### src/rtl/flop_pkg.sv
// Shared types and constants for the multi-cycle single-precision subtractor.
package flop_pkg;

    localparam int          MANT_W  = 24;
    localparam logic [31:0] QNAN    = 32'h7FC00000;
    localparam logic [7:0]  EXP_MAX = 8'hFF;

    typedef enum logic [2:0] {
        IDLE,
        UNPACK,
        ALIGN,
        OP,
        NORM,
        DONE
    } state_t;

endpackage

### src/rtl/flop_sub_seq_if.sv
// Operand/result handshake bundle between the subtractor and its producer/consumer.
interface flop_sub_seq_if;
    logic        in_valid;
    logic        in_ready;
    logic [31:0] minuend;
    logic [31:0] subtrahend;
    logic        out_valid;
    logic        out_ready;
    logic [31:0] result;
    logic        nan_flag;
    logic        ovf_flag;

    modport master (
        output in_valid, minuend, subtrahend, out_ready,
        input  in_ready, out_valid, result, nan_flag, ovf_flag
    );

    modport slave (
        input  in_valid, minuend, subtrahend, out_ready,
        output in_ready, out_valid, result, nan_flag, ovf_flag
    );
endinterface

### src/rtl/flop_classify.sv
// Classifies one single-precision word; denormals count as zero.
module flop_classify
    import flop_pkg::*;
(
    input  logic [31:0] value,
    output logic        is_zero,
    output logic        is_inf,
    output logic        is_nan
);
    logic sign_unused;

    assign sign_unused = value[31];
    assign is_zero     = (value[30:23] == 8'h00);
    assign is_inf      = (value[30:23] == EXP_MAX) && (value[22:0] == 23'd0);
    assign is_nan      = (value[30:23] == EXP_MAX) && (value[22:0] != 23'd0);
endmodule

### src/rtl/flop_sub_seq.sv
// Multi-cycle A - B single-precision subtractor: serial alignment, truncating rounding.
module flop_sub_seq
    import flop_pkg::*;
(
    input  logic          clk,
    input  logic          rst,
    flop_sub_seq_if.slave bus
);
    state_t              state, next_state;
    logic [31:0]         a_reg, b_reg;
    logic                sign_a, sign_b, res_sign, shift_b;
    logic [7:0]          exp_res;
    logic [MANT_W-1:0]   mant_a, mant_b, mant_res;
    logic [4:0]          shift_cnt;
    logic [31:0]         result_reg;
    logic                nan_reg, ovf_reg;

    logic                a_zero, a_inf, a_nan, b_zero, b_inf, b_nan;
    logic                eff_sign_b;
    logic                special, special_nan;
    logic [31:0]         special_res;
    logic [7:0]          exp_a, exp_b, exp_diff;
    logic [4:0]          align_cnt;
    logic [MANT_W:0]     sum;
    logic [MANT_W-1:0]   diff;
    logic                a_ge_b;

    flop_classify u_class_a (.value(a_reg), .is_zero(a_zero), .is_inf(a_inf), .is_nan(a_nan));
    flop_classify u_class_b (.value(b_reg), .is_zero(b_zero), .is_inf(b_inf), .is_nan(b_nan));

    // Special-operand decode, alignment distance and mantissa arithmetic used by both processes.
    always_comb begin
        special     = 1'b0;
        special_nan = 1'b0;
        special_res = 32'd0;
        eff_sign_b  = ~b_reg[31];
        exp_a       = a_reg[30:23];
        exp_b       = b_reg[30:23];
        exp_diff    = (exp_a >= exp_b) ? (exp_a - exp_b) : (exp_b - exp_a);
        align_cnt   = (exp_diff > 8'd25) ? 5'd25 : exp_diff[4:0];
        sum         = {1'b0, mant_a} + {1'b0, mant_b};
        a_ge_b      = (mant_a >= mant_b);
        diff        = a_ge_b ? (mant_a - mant_b) : (mant_b - mant_a);

        if (a_nan || b_nan) begin
            special     = 1'b1;
            special_nan = 1'b1;
            special_res = QNAN;
        end else if (a_inf && b_inf && (a_reg[31] != eff_sign_b)) begin
            special     = 1'b1;
            special_nan = 1'b1;
            special_res = QNAN;
        end else if (a_inf) begin
            special     = 1'b1;
            special_res = {a_reg[31], EXP_MAX, 23'd0};
        end else if (b_inf) begin
            special     = 1'b1;
            special_res = {eff_sign_b, EXP_MAX, 23'd0};
        end else if (a_zero && b_zero) begin
            special     = 1'b1;
            special_res = 32'd0;
        end else if (b_zero) begin
            special     = 1'b1;
            special_res = a_reg;
        end else if (a_zero) begin
            special     = 1'b1;
            special_res = {eff_sign_b, b_reg[30:0]};
        end
    end

    always_ff @(posedge clk or posedge rst) begin
        if (rst) state <= IDLE;
        else     state <= next_state;
    end

    always_comb begin
        next_state = state;
        case (state)
            IDLE:   if (bus.in_valid) next_state = UNPACK;
            UNPACK: begin
                if (special)             next_state = DONE;
                else if (exp_a == exp_b) next_state = OP;
                else                     next_state = ALIGN;
            end
            ALIGN:  if (shift_cnt == 5'd1) next_state = OP;
            OP: begin
                if (sign_a == sign_b)
                    next_state = (sum[MANT_W] && exp_res == 8'hFE) ? DONE : NORM;
                else
                    next_state = (diff == '0) ? DONE : NORM;
            end
            NORM:   if (mant_res[MANT_W-1] || exp_res == 8'd1) next_state = DONE;
            DONE:   if (bus.out_ready) next_state = IDLE;
            default: next_state = IDLE;
        endcase
    end

    // Datapath: each state updates only the registers it owns; the result is written once on entry to DONE.
    always_ff @(posedge clk or posedge rst) begin
        if (rst) begin
            a_reg      <= '0;
            b_reg      <= '0;
            sign_a     <= 1'b0;
            sign_b     <= 1'b0;
            res_sign   <= 1'b0;
            shift_b    <= 1'b0;
            exp_res    <= '0;
            mant_a     <= '0;
            mant_b     <= '0;
            mant_res   <= '0;
            shift_cnt  <= '0;
            result_reg <= '0;
            nan_reg    <= 1'b0;
            ovf_reg    <= 1'b0;
        end else begin
            case (state)
                IDLE: if (bus.in_valid) begin
                    a_reg   <= bus.minuend;
                    b_reg   <= bus.subtrahend;
                    nan_reg <= 1'b0;
                    ovf_reg <= 1'b0;
                end
                UNPACK: begin
                    if (special) begin
                        result_reg <= special_res;
                        nan_reg    <= special_nan;
                    end else begin
                        mant_a    <= {1'b1, a_reg[22:0]};
                        mant_b    <= {1'b1, b_reg[22:0]};
                        sign_a    <= a_reg[31];
                        sign_b    <= eff_sign_b;
                        exp_res   <= (exp_a >= exp_b) ? exp_a : exp_b;
                        shift_b   <= (exp_a >= exp_b);
                        shift_cnt <= align_cnt;
                    end
                end
                ALIGN: begin
                    if (shift_b) mant_b <= mant_b >> 1;
                    else         mant_a <= mant_a >> 1;
                    shift_cnt <= shift_cnt - 5'd1;
                end
                OP: begin
                    if (sign_a == sign_b) begin
                        res_sign <= sign_a;
                        if (sum[MANT_W]) begin
                            if (exp_res == 8'hFE) begin
                                result_reg <= {sign_a, EXP_MAX, 23'd0};
                                ovf_reg    <= 1'b1;
                            end else begin
                                mant_res <= sum[MANT_W:1];
                                exp_res  <= exp_res + 8'd1;
                            end
                        end else begin
                            mant_res <= sum[MANT_W-1:0];
                        end
                    end else if (diff == '0) begin
                        result_reg <= 32'd0;
                    end else begin
                        mant_res <= diff;
                        res_sign <= a_ge_b ? sign_a : sign_b;
                    end
                end
                NORM: begin
                    if (mant_res[MANT_W-1])
                        result_reg <= {res_sign, exp_res, mant_res[22:0]};
                    else if (exp_res == 8'd1)
                        result_reg <= {res_sign, 31'd0};
                    else begin
                        mant_res <= mant_res << 1;
                        exp_res  <= exp_res - 8'd1;
                    end
                end
                default: ;
            endcase
        end
    end

    assign bus.in_ready  = (state == IDLE);
    assign bus.out_valid = (state == DONE);
    assign bus.result    = result_reg;
    assign bus.nan_flag  = nan_reg;
    assign bus.ovf_flag  = ovf_reg;
endmodule

### src/flat_wrapper.sv
// flat-port wrapper written by rule: the top's interface ports become plain ports
module flop_sub_seq_flat import flop_pkg::*;
  (clk, rst, bus_in_valid, bus_minuend, bus_subtrahend, bus_out_ready, bus_in_ready, bus_out_valid, bus_result, bus_nan_flag, bus_ovf_flag);
  flop_sub_seq_if bus_i ();
  input  logic clk;
  input  logic rst;
  input wire logic [$bits(bus_i.in_valid)-1:0] bus_in_valid;
  input wire logic [$bits(bus_i.minuend)-1:0] bus_minuend;
  input wire logic [$bits(bus_i.subtrahend)-1:0] bus_subtrahend;
  input wire logic [$bits(bus_i.out_ready)-1:0] bus_out_ready;
  output wire logic [$bits(bus_i.in_ready)-1:0] bus_in_ready;
  output wire logic [$bits(bus_i.out_valid)-1:0] bus_out_valid;
  output wire logic [$bits(bus_i.result)-1:0] bus_result;
  output wire logic [$bits(bus_i.nan_flag)-1:0] bus_nan_flag;
  output wire logic [$bits(bus_i.ovf_flag)-1:0] bus_ovf_flag;
  assign bus_i.in_valid = bus_in_valid;
  assign bus_i.minuend = bus_minuend;
  assign bus_i.subtrahend = bus_subtrahend;
  assign bus_i.out_ready = bus_out_ready;
  assign bus_in_ready = bus_i.in_ready;
  assign bus_out_valid = bus_i.out_valid;
  assign bus_result = bus_i.result;
  assign bus_nan_flag = bus_i.nan_flag;
  assign bus_ovf_flag = bus_i.ovf_flag;
  flop_sub_seq u_core (.clk(clk), .rst(rst), .bus(bus_i));
endmodule
### config.mk
export PLATFORM = asap7
export DESIGN_NAME = flop_sub_seq_flat
export DESIGN_NICKNAME = d
export VERILOG_FILES = /design/src/rtl/flop_pkg.sv /design/src/rtl/flop_sub_seq_if.sv /design/src/rtl/flop_classify.sv /design/src/rtl/flop_sub_seq.sv /design/src/flat_wrapper.sv
export SDC_FILE = /design/constraint.sdc
export NUM_CORES = 1
export LEC_CHECK = 0
export ABC_AREA = 1
export BUFFER_PORTS_ARGS = -buffer_cell BUFx2_ASAP7_75t_R
export CAP_MARGIN = 25
export CORE_MARGIN = 3
export CORE_UTILIZATION = 40
export CORNER = TC
export CTS_BUF_LIST = BUFx8_ASAP7_75t_R
export DETAILED_ROUTE_END_ITERATION = 7
export PLACE_DENSITY = 0.59
export RECOVER_POWER = 100
export SLEW_MARGIN = 10
export SYNTH_ARGS = -nofsm -noshare
export SYNTH_HDL_FRONTEND = slang
export SYNTH_SLANG_ARGS = --single-unit
### constraint.sdc
# times in ps, capacitances in fF
create_clock -name clk -period 670 [get_ports clk]
set_input_delay 134 -clock clk [delete_from_list [all_inputs] [get_ports clk]]
set_output_delay 134 -clock clk [all_outputs]
set_load 1 [all_outputs]
After elaboration in Yosys (flattened, before gate mapping)
Index checks and enable logic that the tools add are counted.

storage, ports and cells
  bits in registers = 190
  output and inout bits = 36
  logic and storage cells = 169
  bits of input ports = 68

cells by class
  multiplexer cells = 70
  reduce and logical (&&, ||, !) cells = 36
  add/subtract/negate cells = 8
  eq/ne operators = 34
  $lt $le $gt $ge = 3
  bitwise logic cells = 2

operator list
  operator                                                         count
  32-bit two-way mux                                               14
  24-bit two-way mux                                               11
  24-bit one-hot mux with 2 select lines                           3
  32-bit one-hot mux with 3 select lines                           1
  8-bit two-way mux                                                8
  24-bit subtractor                                                2
  23-bit logical NOT                                               2
  23-bit nonzero test                                              2
  24-bit by 24-bit adder with 25-bit output                        1
  8-bit == test, second input constant                             3
  24-bit >= comparator                                             1
  24-bit logical NOT                                               1
  8-bit one-hot mux with 3 select lines                            1
  1-bit two-way mux                                                20
  3-bit two-way mux                                                6
  3-bit one-hot mux with 6 select lines                            1
  8-bit logical NOT                                                2
  2-bit by 1-bit != test with 1-bit output, second input constant  8
  8-bit subtractor                                                 2
  2-bit != test, second input constant                             7
  3-bit AND reduction                                              4
  5-bit two-way mux                                                2
  5-bit one-hot mux with 2 select lines                            1
  5-bit AND reduction                                              2
  other kinds (28)                                                 48

Logic depth before layout (Yosys ltp)
Gate-level depths: netlist of the first run.

  word-level depth = 10
  depth in mapped cells = 15

By module
Synthesis of the first run repeated with hierarchy kept, for this count alone.

unflattened totals
  cell total of the unflattened synthesis = 2,316
  area, all modules = 267.937 um^2

by module, submodules not included
  module         sequential area each (um^2)  cells each  area an instance (um^2)  times used
  flop_sub_seq   72.025                       2,234       259.160                  1
  flop_classify  0.000                        41          4.389                    2

Worst setup path after synthesis of the first run
No wires, ideal clock.

  kind = reg2reg
  start = register u_core.mant_b[1]
  end = register u_core.mant_res[11]
  buffers on the path = 1
  stages on the path, launching flop included = 13
  library setup time = 23.9 ps
  data arrival time = 440.3 ps
  path slack = 205.8 ps
  data required time = 646.1 ps
  period minus slack after synthesis = 464.2 ps
  path through = DFFASRHQNx1 INVx1 FAx1 AOI21x1 OAI21x1 NAND2x1 NAND2x1 BUFx3 NAND2x1 AO21x1 AOI21x1 OAI21x1 NAND2x1

between the ends
  word-level cells in the longest chain between the ends = 5

ends and longest elaborated chain
  item                                                                                      RTL line                                 source
  start, declared                                                                           flop_sub_seq.sv:13                       logic [MANT_W-1:0] mant_a, mant_b, mant_res;
  start signal, assigned                                                                    flop_sub_seq.sv:129                      mant_b <= {1'b1, b_reg[22:0]};
  start signal, assigned                                                                    flop_sub_seq.sv:138                      if (shift_b) mant_b <= mant_b >> 1;
  24-bit subtractor (tied with other cells)                                                 flop_sub_seq.sv:43                       diff = a_ge_b ? (mant_a - mant_b) : (mant_b - mant_a);
  24-bit two-way mux (on tied branches)                                                     flop_sub_seq.sv:43, flop_sub_seq.sv:146
  24-bit logical NOT (tied with other cells)                                                flop_sub_seq.sv:156                      end else if (diff == '0) begin
  3-bit by 2-bit != test with 1-bit output (no line) or 24-bit two-way mux (tied branches)  --
  5-bit AND reduction (no line) or 24-bit one-hot mux with 2 select lines (tied branches)   --
  end signal, assigned                                                                      flop_sub_seq.sv:154                      mant_res <= sum[MANT_W-1:0];
  end signal, assigned                                                                      flop_sub_seq.sv:159                      mant_res <= diff;
  end signal, assigned                                                                      flop_sub_seq.sv:169                      mant_res <= mant_res << 1;
  end, declared                                                                             flop_sub_seq.sv:13

Several ways; a longest one is shown, not always the timed one. The select of a mux whose other input is x is not followed.
A chain may end at the register's enable or synchronous reset.

Worst setup path in the final report of the first run
  start = register u_core.mant_b[1]
  end = register u_core.exp_res[3]

between the ends
  word-level cells in the longest chain between the ends = 3

ends and longest elaborated chain
  item                                                RTL line             source
  24-bit by 24-bit adder with 25-bit output           flop_sub_seq.sv:41   sum = {1'b0, mant_a} + {1'b0, mant_b};
  2-bit by 1-bit != test with 1-bit output (no line)  --
  7-bit AND reduction (no line)                       --
  end signal, assigned                                flop_sub_seq.sv:132  exp_res <= (exp_a >= exp_b) ? exp_a : exp_b;
  end signal, assigned                                flop_sub_seq.sv:151  exp_res <= exp_res + 8'd1;
  end signal, assigned                                flop_sub_seq.sv:170  exp_res <= exp_res - 8'd1;
  end, declared                                       flop_sub_seq.sv:12   logic [7:0] exp_res;

No other way between the ends.

==> metrics.md, run 1 <==
| Metric | Value |
|---|---|
| Placeable Area | `653.7 um2` |
| Final Wtd Congestion | `0.6175` |
| Post-CTS Setup Bufs | `0` |
| Drt initial violations | `329` |
| Top Ports | `104` |
| DIE WIDTH | `31.83 um` |
| F_max | `1.663 GHz` |
| Yosys reg bits | `190` |
| Nets | `2561` |
| Worst setup path category | `reg2reg` |
| CP max stage delay | `88 ps` |
| Post-Layout Inst Area | `287.2 um2` |
| CTS tree | `built` |
| Largest net degree at the start of global routing | `100` |
| Inserted Clock Buffers | `17` |
| Hold depth | `3` |
| Number of hold violations in the final report | `0` |
| Dpl hpwl | `5947 um` |
| R2R Setup Slk | `69 ps` |
| Worst-margin pin slew | `550.5 ps` |
| Slowest CP cell | `NAND2x1` |
| Setup Skew | `8.328 ps` |
| Resized Gates After CTS | `0` |
| DRT Wirelength | `7322 um` |
| Worst Hold Launch | `u_core.bus.result[21]` |
| Critical path data required time | `717 ps` |
| Mapped cell area | `266.9 um2` |
| Routed vias/inst | `7.617` |
| Reg clk slew, reported paths | `20 ps` |
| Vias | `20850` |
| Leak | `280.5 nW` |
| CTS sink cnt | `190` |
| Dpl cell area | `282.4 um2` |
| Worst Hold End | `u_core.bus.result[21]` |
| Drt first pass iters | `5` |
| DRC | `0` |
| Initial Util | `40.83%` |
| Clock Latency Late Sink | `73 ps` |
| Worst r2r dst | `u_core.exp_res[3]` |
| Top cell by count, worst path | `NAND2x1` |
| Congestion Overflow GR | `0` |
| Worst hold path class | `reg2reg` |
| P&R area growth vs syn | `7.593%` |
| Die span in y | `31.83 um` |
| Gate Count Post-Synth | `2278` |
| Seq/Total Area, Yosys | `26.98%` |
| Final period utilization | `89.76%` |
| Post-synth cell types | `38` |
| Worst R2R Path Depth | `12` |
| H-tree levels | `4` |
| Startpoint types | `flop` |
| Hold-fix buffers at CTS | `0` |
| Fraction of layout cells with a size suffix above 1 | `17.67%` |
| Number of global-route vias before repair | `18260` |
| Final setup viols | `0` |
| Setup_tns | `0 ps` |
| Slew Viols, Final | `233` |
| Outcome | `complete, but fails checks` |
| # diodes | `0` |
| Port bufs | `103` |
| Gr usage total | `8.555%` |
| Tmin final | `601.4 ps` |
| Failing checks | `capacitance limit, slew limit` |
| Max transition margin | `-72.02%` |
| Syn avg cell area | `0.1172 um2` |
| Clock root buffer | `BUFx8` |
| Clk buf depth | `2` |
| Ordered list of cells on the worst path | `INVx1 > FAx1 > OAI21x1 > AOI21x1 > NOR3x1 > NOR2x2 > NOR2x2 > INVx1 > NAND2x1 > NAND2x1 > NAND2x1 > OAI21x1` |
| Cell Rows | `94` |
| First-pass GRT wire length | `10790 um` |
| Crit path DAT | `649 ps` |
| CP Capture Type | `flop` |
| Remaining antenna violation count | `0` |
| CP max FO | `16` |
| Max-cap violations | `2` |
| Unrepaired setup endpoints after global routing | `no` |
| VDD IR max | `1.169 mV` |
| PwrDens | `1559 nW/um2` |
| Synth warn | `1` |
| Worst r2r src | `u_core.mant_b[1]` |
| Die Area | `1013 um2` |
| Routed length per instance | `2.675 um` |
[cell families (layout without fill, tap and decap cells)]
kind of cell	after synthesis	after routing	synth area share, %
other cells	1	190	0.01639
xor+xnor	71	71	4.266
buf+inv	432	466	8.718
flops	190	190	26.98
fa+ha+maj	13	13	0.7757
compound gates	765	765	31.62
simple gates	806	806	27.62
[through the flow]
stage / std cells / util [%] / hold slack [ps] / total power, mW / worst slack, ps
final: 2737 / 43.93 / 72.06 / 0.4477 / 68.64
after global placement: 2705 / 43.19 / 72.05 / 0.2159 / 123.8
after CTS: 2737 / 44.00 / 71.93 / 0.4509 / 114.2
after global routing: 2737 / 43.93 / 74.86 / 0.4623 / 49.84
after detailed placement: 2705 / 43.19 / 72.22 / 0.2160 / 116.4
after floorplan: 2467 / - / 67.16 / 0.2071 / 16.19
[critical path, delay by kind of cell (launching register included)]
family,cells,cell delay (ps)
AOI/OAI and AO/OA,3,80
adders and majority gates,1,64
and+or+nand+nor,6,241
buffers and inverters,2,88
DFF,1,86
[worst max path at each step]
stage	from	endpoint	slack, ps	cells after the start
final	u_core.mant_b[1]	u_core.exp_res[3]	69	12
after global routing	u_core.mant_b[1]	u_core.exp_res[3]	50	12
after CTS	u_core.mant_b[1]	u_core.mant_res[20]	114	10
after detailed placement	u_core.mant_b[1]	u_core.mant_res[1]	116	10
after global placement	u_core.mant_b[1]	u_core.mant_res[5]	124	10
after floorplan	rst	u_core.a_reg[0]	16	1
[cells in the final DEF (no fill, tap or decap), drive strengths merged]
master / synthesis / layout
OA22: 25 / 25
NOR3: 14 / 14
INV: 308 / 318
NOR2: 272 / 272
AND4: 26 / 26
AOI211: 5 / 5
OR5: 1 / 1
AOI21: 176 / 176
NAND2: 307 / 307
OAI21: 226 / 226
CKINVDC: 0 / 4
FA: 5 / 5
OR3: 15 / 15
TIEHI: 1 / 190
OA21: 96 / 96
MAJ: 8 / 8
NAND3: 11 / 11
AND2: 61 / 61
BUF: 124 / 144
AO22: 4 / 4
OR4: 4 / 4
OR2: 4 / 4
AO31: 1 / 1
XNOR2: 25 / 25
AO32: 1 / 1
DFFASRHQN: 190 / 190
AOI22: 34 / 34
AND3: 91 / 91
XOR2: 46 / 46
AOI221: 1 / 1
AO21: 196 / 196
[routing by layer]
metal / GRT usage (%) / up-vias / wire length [um]
M1: - / 7672 / -
M2: 19.24 / 11820 / 2683
M3: 18.30 / 1224 / 3781
M4: 2.142 / 135 / 683
M5: 1.521 / 0 / 174
M6: 0 / 0 / 0
M7: 0 / - / 0
[layout make-up]
| type | instances | area [um2] |
|---|---|---|
| fill | 3556 | 366.6 |
| multi-input combinational | 1655 | 171.5 |
| sequential | 190 | 72.03 |
| inverter | 308 | 13.54 |
| timing repair buffer | 126 | 9.637 |
| tie | 190 | 8.311 |
| tap | 236 | 6.882 |
| clock buffer | 18 | 3.149 |
| clock inverter | 14 | 2.114 |
[where the power goes]
group | switching (mW) | internal (mW)
clock network | 0.135 | 0.102
registers | 0 | 0.186
logic | 0.0180 | 0.00545
total | 0.153 | 0.294
[cells in the mapped netlist (all sizes together)]
cell type | n | share of area [%]
AO32 | 1 | 0.044
NAND2 | 307 | 10
FA | 5 | 0.38
NAND3 | 11 | 0.66
BUF | 124 | 3.6
AOI211 | 5 | 0.33
OR3 | 15 | 0.49
INV | 308 | 5.1
AND2 | 61 | 2.0
AOI22 | 34 | 1.9
MAJ | 8 | 0.39
OR2 | 4 | 0.13
XNOR2 | 25 | 1.5
AO31 | 1 | 0.087
DFFASRHQN | 190 | 27
OR4 | 4 | 0.15
OAI21 | 226 | 9.9
AO21 | 196 | 6.4
AND3 | 91 | 3.0
TIEHI | 1 | 0.016
XOR2 | 46 | 2.8
OA21 | 96 | 3.7
AND4 | 26 | 0.99
OA22 | 25 | 1.4
AO22 | 4 | 0.20
AOI221 | 1 | 0.076
NOR2 | 272 | 9.0
OR5 | 1 | 0.044
AOI21 | 176 | 7.7
NOR3 | 14 | 0.84
Note: power is estimated with default switching activity, not from simulation.
==> inputs of run 2 (changes only) <==
- ABC_AREA: 1 -> not set
- BUFFER_PORTS_ARGS: -buffer_cell BUFx2_ASAP7_75t_R -> -buffer_cell BUFx3_ASAP7_75t_R
- PLACE_DENSITY: 0.59 -> 0.6
==> run 2 against run 1 <==
Against the previous run: the run still ends with capacitance limit, slew limit unresolved; flip-flop and latch count is the same; non-clock buffer count down 6; synthesized cell count decreased by 23%; clock-buffer cell count is the same; critical path type unchanged; largest cell class unchanged.
==> metrics.md, run 2 <==
| Metric | Value |
|---|---|
| Top cell by count, worst path | `OA21x2 (was NAND2x1)` |
| Setup Skew | `5.543 ps (was 8.328 ps)` |
| Remaining antenna violation count | `0 (unchanged)` |
| CTS sink cnt | `190 (unchanged)` |
| Inserted Clock Buffers | `17 (unchanged)` |
| Number of hold violations in the final report | `0 (unchanged)` |
| CP max stage delay | `89 ps (was 88 ps)` |
| Post-CTS Setup Bufs | `0 (unchanged)` |
| First-pass GRT wire length | `9202 um (was 10790 um)` |
| H-tree levels | `4 (unchanged)` |
| Startpoint types | `flop (unchanged)` |
| Congestion Overflow GR | `0 (unchanged)` |
| Fraction of layout cells with a size suffix above 1 | `40.02% (was 17.67%)` |
| P&R area growth vs syn | `7.590% (was 7.593%)` |
| CP bufs+invs | `2 (unchanged)` |
| Worst setup path category | `reg2reg (unchanged)` |
| Most frequent cells in the layout | `OA21x2 (203), DFFASRHQNx1 (190), TIEHIx1 (190) (was INVx1 (305), NAND2x1 (296), NOR2x1 (268))` |
| Outcome | `complete, but fails checks (unchanged)` |
| Final setup viols | `0 (unchanged)` |
| DRT Wirelength | `6253 um (was 7322 um)` |
| Nets | `2034 (was 2561)` |
| Largest net degree at the start of global routing | `81 (was 100)` |
| Unrepaired setup endpoints after global routing | `no (unchanged)` |
| Vias | `17830 (was 20850)` |
| Max transition margin | `-121.9% (was -72.02%)` |
| Cell Rows | `87 (was 94)` |
| Worst hold path class | `reg2reg (unchanged)` |
| Most frequent cell after synthesis | `OA21x2 (was INVx1)` |
| Commonest non-fill, non-tap cell in the layout | `OA21x2 (was INVx1)` |
| Port bufs | `103 (unchanged)` |
| CP Capture Type | `flop (unchanged)` |
| Dpl hpwl | `4991 um (was 5947 um)` |
| Clock root buffer | `BUFx8 (unchanged)` |
| Hold-fix buffers at CTS | `0 (unchanged)` |
| Drt first pass iters | `6 (was 5)` |
| Drt initial violations | `571 (was 329)` |
| Clock Latency Late Sink | `71 ps (was 73 ps)` |
| Gate Count Post-Synth | `1760 (was 2278)` |
| Share of the synthesized area in the top cell type | `31.38% (was 26.98%)` |
| # diodes | `0 (unchanged)` |
| Gr usage total | `8.188% (was 8.555%)` |
| Syn avg cell area | `0.1304 um2 (was 0.1172 um2)` |
| Initial Util | `40.85% (was 40.83%)` |
| Failing checks | `capacitance limit, slew limit (unchanged)` |
| Crit path DAT | `651 ps (was 649 ps)` |
| Setup_tns | `0 ps (unchanged)` |
| Mapped cell area | `229.6 um2 (was 266.9 um2)` |
| DRC | `0 (unchanged)` |
| Slew Viols, Final | `156 (was 233)` |
| Clk buf depth | `2 (unchanged)` |
| Crit path max-delay family | `compound AO/OA/AOI/OAI gates (was simple AND/OR/NAND/NOR gates)` |
| Final period utilization | `89.69% (was 89.76%)` |
| Routed vias/inst | `8.301 (was 7.617)` |
| Worst-margin pin slew | `710.0 ps (was 550.5 ps)` |
| DIE WIDTH | `29.96 um (was 31.83 um)` |
| Die Area | `897.4 um2 (was 1013 um2)` |
| Dominant cells by area after synthesis | `DFFASRHQNx1 (31%), OA21x2 (9.0%), NAND2x1 (6.2%) (was DFFASRHQNx1 (27%), OAI21x1 (9.9%), NAND2x1 (9.7%))` |
| Placeable Area | `561.9 um2 (was 653.7 um2)` |
| Resized Gates After CTS | `0 (unchanged)` |
| Fraction of registers with async set/reset | `100.0% (unchanged)` |
| Max-cap violations | `1 (was 2)` |
| CP max FO | `31 (was 16)` |
| R2R Setup Slk | `69 ps (about the same)` |
| Seq/Total Area, Yosys | `31.38% (was 26.98%)` |
| Synth warn | `1 (unchanged)` |
| Number of global-route vias before repair | `15080 (was 18260)` |
| Final Wtd Congestion | `0.6110 (was 0.6175)` |
| Slowest CP cell | `DFFASRHQNx1 (was NAND2x1)` |
| Top post-synthesis cells by count | `OA21x2 (203), DFFASRHQNx1 (190), NAND2x1 (163) (was INVx1 (303), NAND2x1 (295), NOR2x1 (268))` |
| Top Ports | `104 (unchanged)` |
| Die span in y | `29.96 um (was 31.83 um)` |
| Reg clk slew, reported paths | `19 ps (was 20 ps)` |
| Tmin final | `600.9 ps (was 601.4 ps)` |
| Post-synth cell types | `50 (was 38)` |
| Synth area leader | `DFFASRHQNx1 (unchanged)` |
| Critical path data required time | `720 ps (was 717 ps)` |
| Routed length per instance | `2.911 um (was 2.675 um)` |
| CTS tree | `built (unchanged)` |
| Yosys reg bits | `190 (unchanged)` |
| # fillers | `2917 (was 3556)` |
| Ys flop type | `DFFASRHQNx1 (unchanged)` |
| Ordered list of cells on the worst path | `INVx1 > FAx1 > MAJx2 > MAJx2 > OA21x2 > OA21x2 > OA211x2 > OAI21x1 > OA21x2 > NAND2x1 > NOR2x1 > BUFx2 > OA21x2 (was INVx1 > FAx1 > OAI21x1 > AOI21x1 > NOR3x1 > NOR2x2 > NOR2x2 > INVx1 > NAND2x1 > NAND2x1 > NAND2x1 > OAI21x1)` |
| F_max | `1.664 GHz (was 1.663 GHz)` |
## run 2: cell count changes after synthesis, moves of 107 or more
cell     delta
AOI21x1   -148
NOR2x1    -238
OAI21x1   -207
OA21x2    +107
INVx1     -153
NAND2x1   -132
## run 2: cells by family after synthesis
family / share of synthesized area [%]
AOI/OAI and AO/OA: 30.83
and+or+nand+nor: 21.81
buffers and inverters: 7.272
DFF: 31.38
xor gates and xnor gates: 6.021
adders and majority gates: 2.674
other: 0.01905
## run 2: stage by stage
| stage | area [um2] | setup WS [ps] | utilization [%] | instances | hold WS [ps] |
|---|---|---|---|---|---|
| finish | 247.0 | 69.06 | 43.95 | 2148 | 53.22 |
| global route | 247.0 | 50.58 | 43.95 | 2148 | 54.41 |
| CTS | 247.9 | 97.68 | 44.12 | 2148 | 52.95 |
| detailed placement | 243.5 | 100.5 | 43.33 | 2116 | 57.00 |
| global placement | 243.5 | 106.8 | 43.33 | 2116 | 56.46 |
| floorplan | 237.8 | 16.19 | - | 1949 | 55.08 |
## run 2: per-layer routing
layer | share of wire, % | wire (um) | GRT usage (%) | vias up
M7 | 0 | 0 | 0 | -
M1 | - | - | - | 6402
M6 | 0 | 0 | 0 | 0
M2 | 42 | 2641 | 21.05 | 10150
M3 | 43 | 2702 | 14.30 | 1192
M4 | 13 | 821 | 3.459 | 82
M5 | 1.4 | 87 | 1.322 | 2
## run 2: worst paths after layout
path / from / endpoint / cells past startpoint
worst min register to register: u_core.mant_res[4] / u_core.mant_res[5] / 1
worst max register to register: u_core.mant_b[1] / u_core.bus.result[31] / 13
worst min-delay path: u_core.mant_res[4] / u_core.mant_res[5] / 1
worst max-delay path: u_core.mant_b[1] / u_core.bus.result[31] / 13
max in group asynchronous: rst / u_core.a_reg[10] / 3
min in group asynchronous: rst / u_core.bus.result[28] / 2
## run 2: area by class of cell
cell class | instances | area [um2] | share of cell area, %
well taps | 174 | 5.074 | 2.054
multi-input cells | 1292 | 140.7 | 56.98
clock buffers | 18 | 3.149 | 1.275
flip-flops and latches | 190 | 72.03 | 29.16
repair buffers | 120 | 9.812 | 3.973
clock inverters | 14 | 1.327 | 0.5372
tie cells | 190 | 8.311 | 3.365
inverters | 150 | 6.561 | 2.656
Power of run 2 is left out: the tool's default activity adds up to more than one toggle a clock period on the data nets, which glitch-free logic cannot reach.
==> inputs of run 3 (changes only) <==
- CORE_UTILIZATION: 40 -> 50
- PLACE_DENSITY: 0.6 -> 0.69
- clock period: 670 -> 701 ps (I/O delays scaled with it)
==> run 3 against run 2 <==
Against the previous run: flip-flop and latch count unchanged; hold slack got worse by 0.20 ps; worst setup slack got worse by 4.4 ps; die area is 16% lower; sequential share of layout area decreased by 0.17 points; the flow still finishes with violations (capacitance limit, slew limit); clock skew rose by 2.7 ps; critical path depth did not move.
==> metrics.md, run 3 (same netlist as run 2, synthesis figures left out) <==
| Metric | Value |
|---|---|
| Hold-fix buffers at CTS | `0 (unchanged)` |
| DRC | `0 (unchanged)` |
| Most frequent cells in the layout | `OA21x2 (203), DFFASRHQNx1 (190), TIEHIx1 (190) (unchanged)` |
| Cell Rows | `78 (was 87)` |
| Worst r2r dst | `u_core.bus.result[22] (was u_core.bus.result[31])` |
| Reg clk slew, reported paths | `22 ps (was 19 ps)` |
| Cells after DPL | `2094 (was 2116)` |
| Drt first pass iters | `4 (was 6)` |
| Gr usage total | `9.490% (was 8.188%)` |
| Number of hold violations in the final report | `0 (unchanged)` |
| Post-CTS Setup Bufs | `0 (unchanged)` |
| Worst r2r src | `u_core.mant_b[1] (unchanged)` |
| Die span in y | `27.43 um (was 29.96 um)` |
| # fillers | `2467 (was 2917)` |
| Resized Gates After CTS | `0 (unchanged)` |
| Startpoint types | `flop (unchanged)` |
| Failing checks | `capacitance limit, slew limit (unchanged)` |
| R2R Setup Slk | `65 ps (was 69 ps)` |
| Non-Filler Instances | `2126 (was 2148)` |
| Routed vias/inst | `8.396 (was 8.301)` |
| Max transition margin | `-114.9% (was -121.9%)` |
| Routed length per instance | `2.904 um (was 2.911 um)` |
| CP max FO | `31 (unchanged)` |
| Commonest non-fill, non-tap cell in the layout | `OA21x2 (unchanged)` |
| DIE WIDTH | `27.43 um (was 29.96 um)` |
| Top Ports | `104 (unchanged)` |
| Outcome | `complete, but fails checks (unchanged)` |
| CTS tree | `built (unchanged)` |
| Final period utilization | `90.78% (was 89.69%)` |
| Unrepaired setup endpoints after global routing | `no (unchanged)` |
| Initial Util | `50.97% (was 40.85%)` |
| Slew Viols, Final | `203 (was 156)` |
| F_max | `1.571 GHz (was 1.664 GHz)` |
| First-pass GRT wire length | `9052 um (was 9202 um)` |
| Critical path data required time | `755 ps (was 720 ps)` |
| Port bufs | `103 (unchanged)` |
| Worst setup path category | `reg2reg (unchanged)` |
| Worst Hold Launch | `u_core.mant_res[4] (unchanged)` |
| Nets | `2030 (was 2034)` |
| Clock Latency Late Sink | `74 ps (was 71 ps)` |
| Setup Skew | `8.269 ps (was 5.543 ps)` |
| Drt initial violations | `582 (was 571)` |
| Clk buf depth | `2 (unchanged)` |
| H-tree levels | `4 (unchanged)` |
| Placeable Area | `450.3 um2 (was 561.9 um2)` |
| Die Area | `752.2 um2 (was 897.4 um2)` |
| Final setup viols | `0 (unchanged)` |
| Storage cell area | `72.03 um2 (unchanged)` |
| Dpl hpwl | `4868 um (was 4991 um)` |
| Worst hold path class | `reg2reg (unchanged)` |
| Crit path DAT | `691 ps (was 651 ps)` |
| Fraction of layout cells with a size suffix above 1 | `39.95% (was 40.02%)` |
| Inserted Clock Buffers | `17 (unchanged)` |
| DRT Wirelength | `6174 um (was 6253 um)` |
| Hold depth | `1 (unchanged)` |
| Setup_tns | `0 ps (unchanged)` |
| Tmin final | `636.4 ps (was 600.9 ps)` |
| Remaining antenna violation count | `0 (unchanged)` |
| Worst-margin pin slew | `687.6 ps (was 710.0 ps)` |
| Worst R2R Path Depth | `13 (unchanged)` |
| P&R area growth vs syn | `8.231% (was 7.590%)` |
| Largest net degree at the start of global routing | `89 (was 81)` |
| Final Wtd Congestion | `0.6157 (was 0.6110)` |
| Number of global-route vias before repair | `15120 (was 15080)` |
| Congestion Overflow GR | `0 (unchanged)` |
| Worst Hold End | `u_core.mant_res[5] (unchanged)` |
| Max-cap violations | `1 (unchanged)` |
| # diodes | `0 (unchanged)` |
| Clock root buffer | `BUFx8 (unchanged)` |
| Vias | `17850 (was 17830)` |
| CP Capture Type | `flop (unchanged)` |
| Area of the multi-input gates | `140.7 um2 (about the same)` |
| CTS sink cnt | `190 (unchanged)` |
run 3: cell types whose count changed in the layout (fill, tap and decap cells not counted), moves of 3 or more:
cell / previous run / this run
INVx2: 4 / 0
INVx3: 4 / 0
CKINVDCx8: 0 / 3
INVx5: 3 / 0
run 3: critical path, stage by stage (launching register included):
cell and delay (ps):
DFFASRHQNx1 89, INVx1 48, FAx1 43, MAJx2 38, MAJx2 30, OA21x2 27, OA21x2 32, OA211x2 42
OAI21x1 39, OA21x2 55, NAND2x1 33, NOR2x1 17, BUFx2 66, OA21x2 42
run 3: per-stage QoR:
step | area (um2) | utilization, % | setup WS, ps | hold slack, ps
6_report | 248.5 | 55.17 | 64.65 | 53.01
4_1_cts | 249.5 | 55.40 | 94.02 | 54.11
5_1_grt | 248.5 | 55.17 | 48.84 | 57.08
3_5_place_dp | 242.7 | 53.89 | 91.28 | 58.82
3_3_place_gp | 242.7 | 53.89 | 105.2 | 58.28
2_1_floorplan | 237.8 | - | 40.99 | 55.08
run 3: how the worst max path moves through the flow:
stage	depth (start not counted)	startpoint	slack [ps]	to
finish	13	u_core.mant_b[1]	65	u_core.bus.result[22]
floorplan	1	rst	41	u_core.a_reg[0]
global placement	12	u_core.mant_b[1]	105	u_core.bus.result[29]
detailed placement	12	u_core.mant_b[1]	91	u_core.bus.result[24]
global route	13	u_core.mant_b[1]	49	u_core.bus.result[22]
CTS	12	u_core.mant_b[1]	94	u_core.bus.result[28]
run 3: layout make-up:
type                    count  share of cell area (%)
tie cells                 190                   3.345
multi-input cells        1292                   56.65
well taps                 156                   1.831
flip-flops and latches    190                   28.99
clock buffers              17                   1.197
repair buffers            116                   3.820
clock inverters            15                   1.532
inverters                 150                   2.641
run 3: layer usage:
layer / GRT usage (%) / routed length (um)
M2: 22.57 / 2251
M3: 17.20 / 2781
M4: 5.157 / 1035
M5: 1.642 / 107
M6: 0 / 0
M7: 0 / 0
Power of run 3 is left out for the same reason.
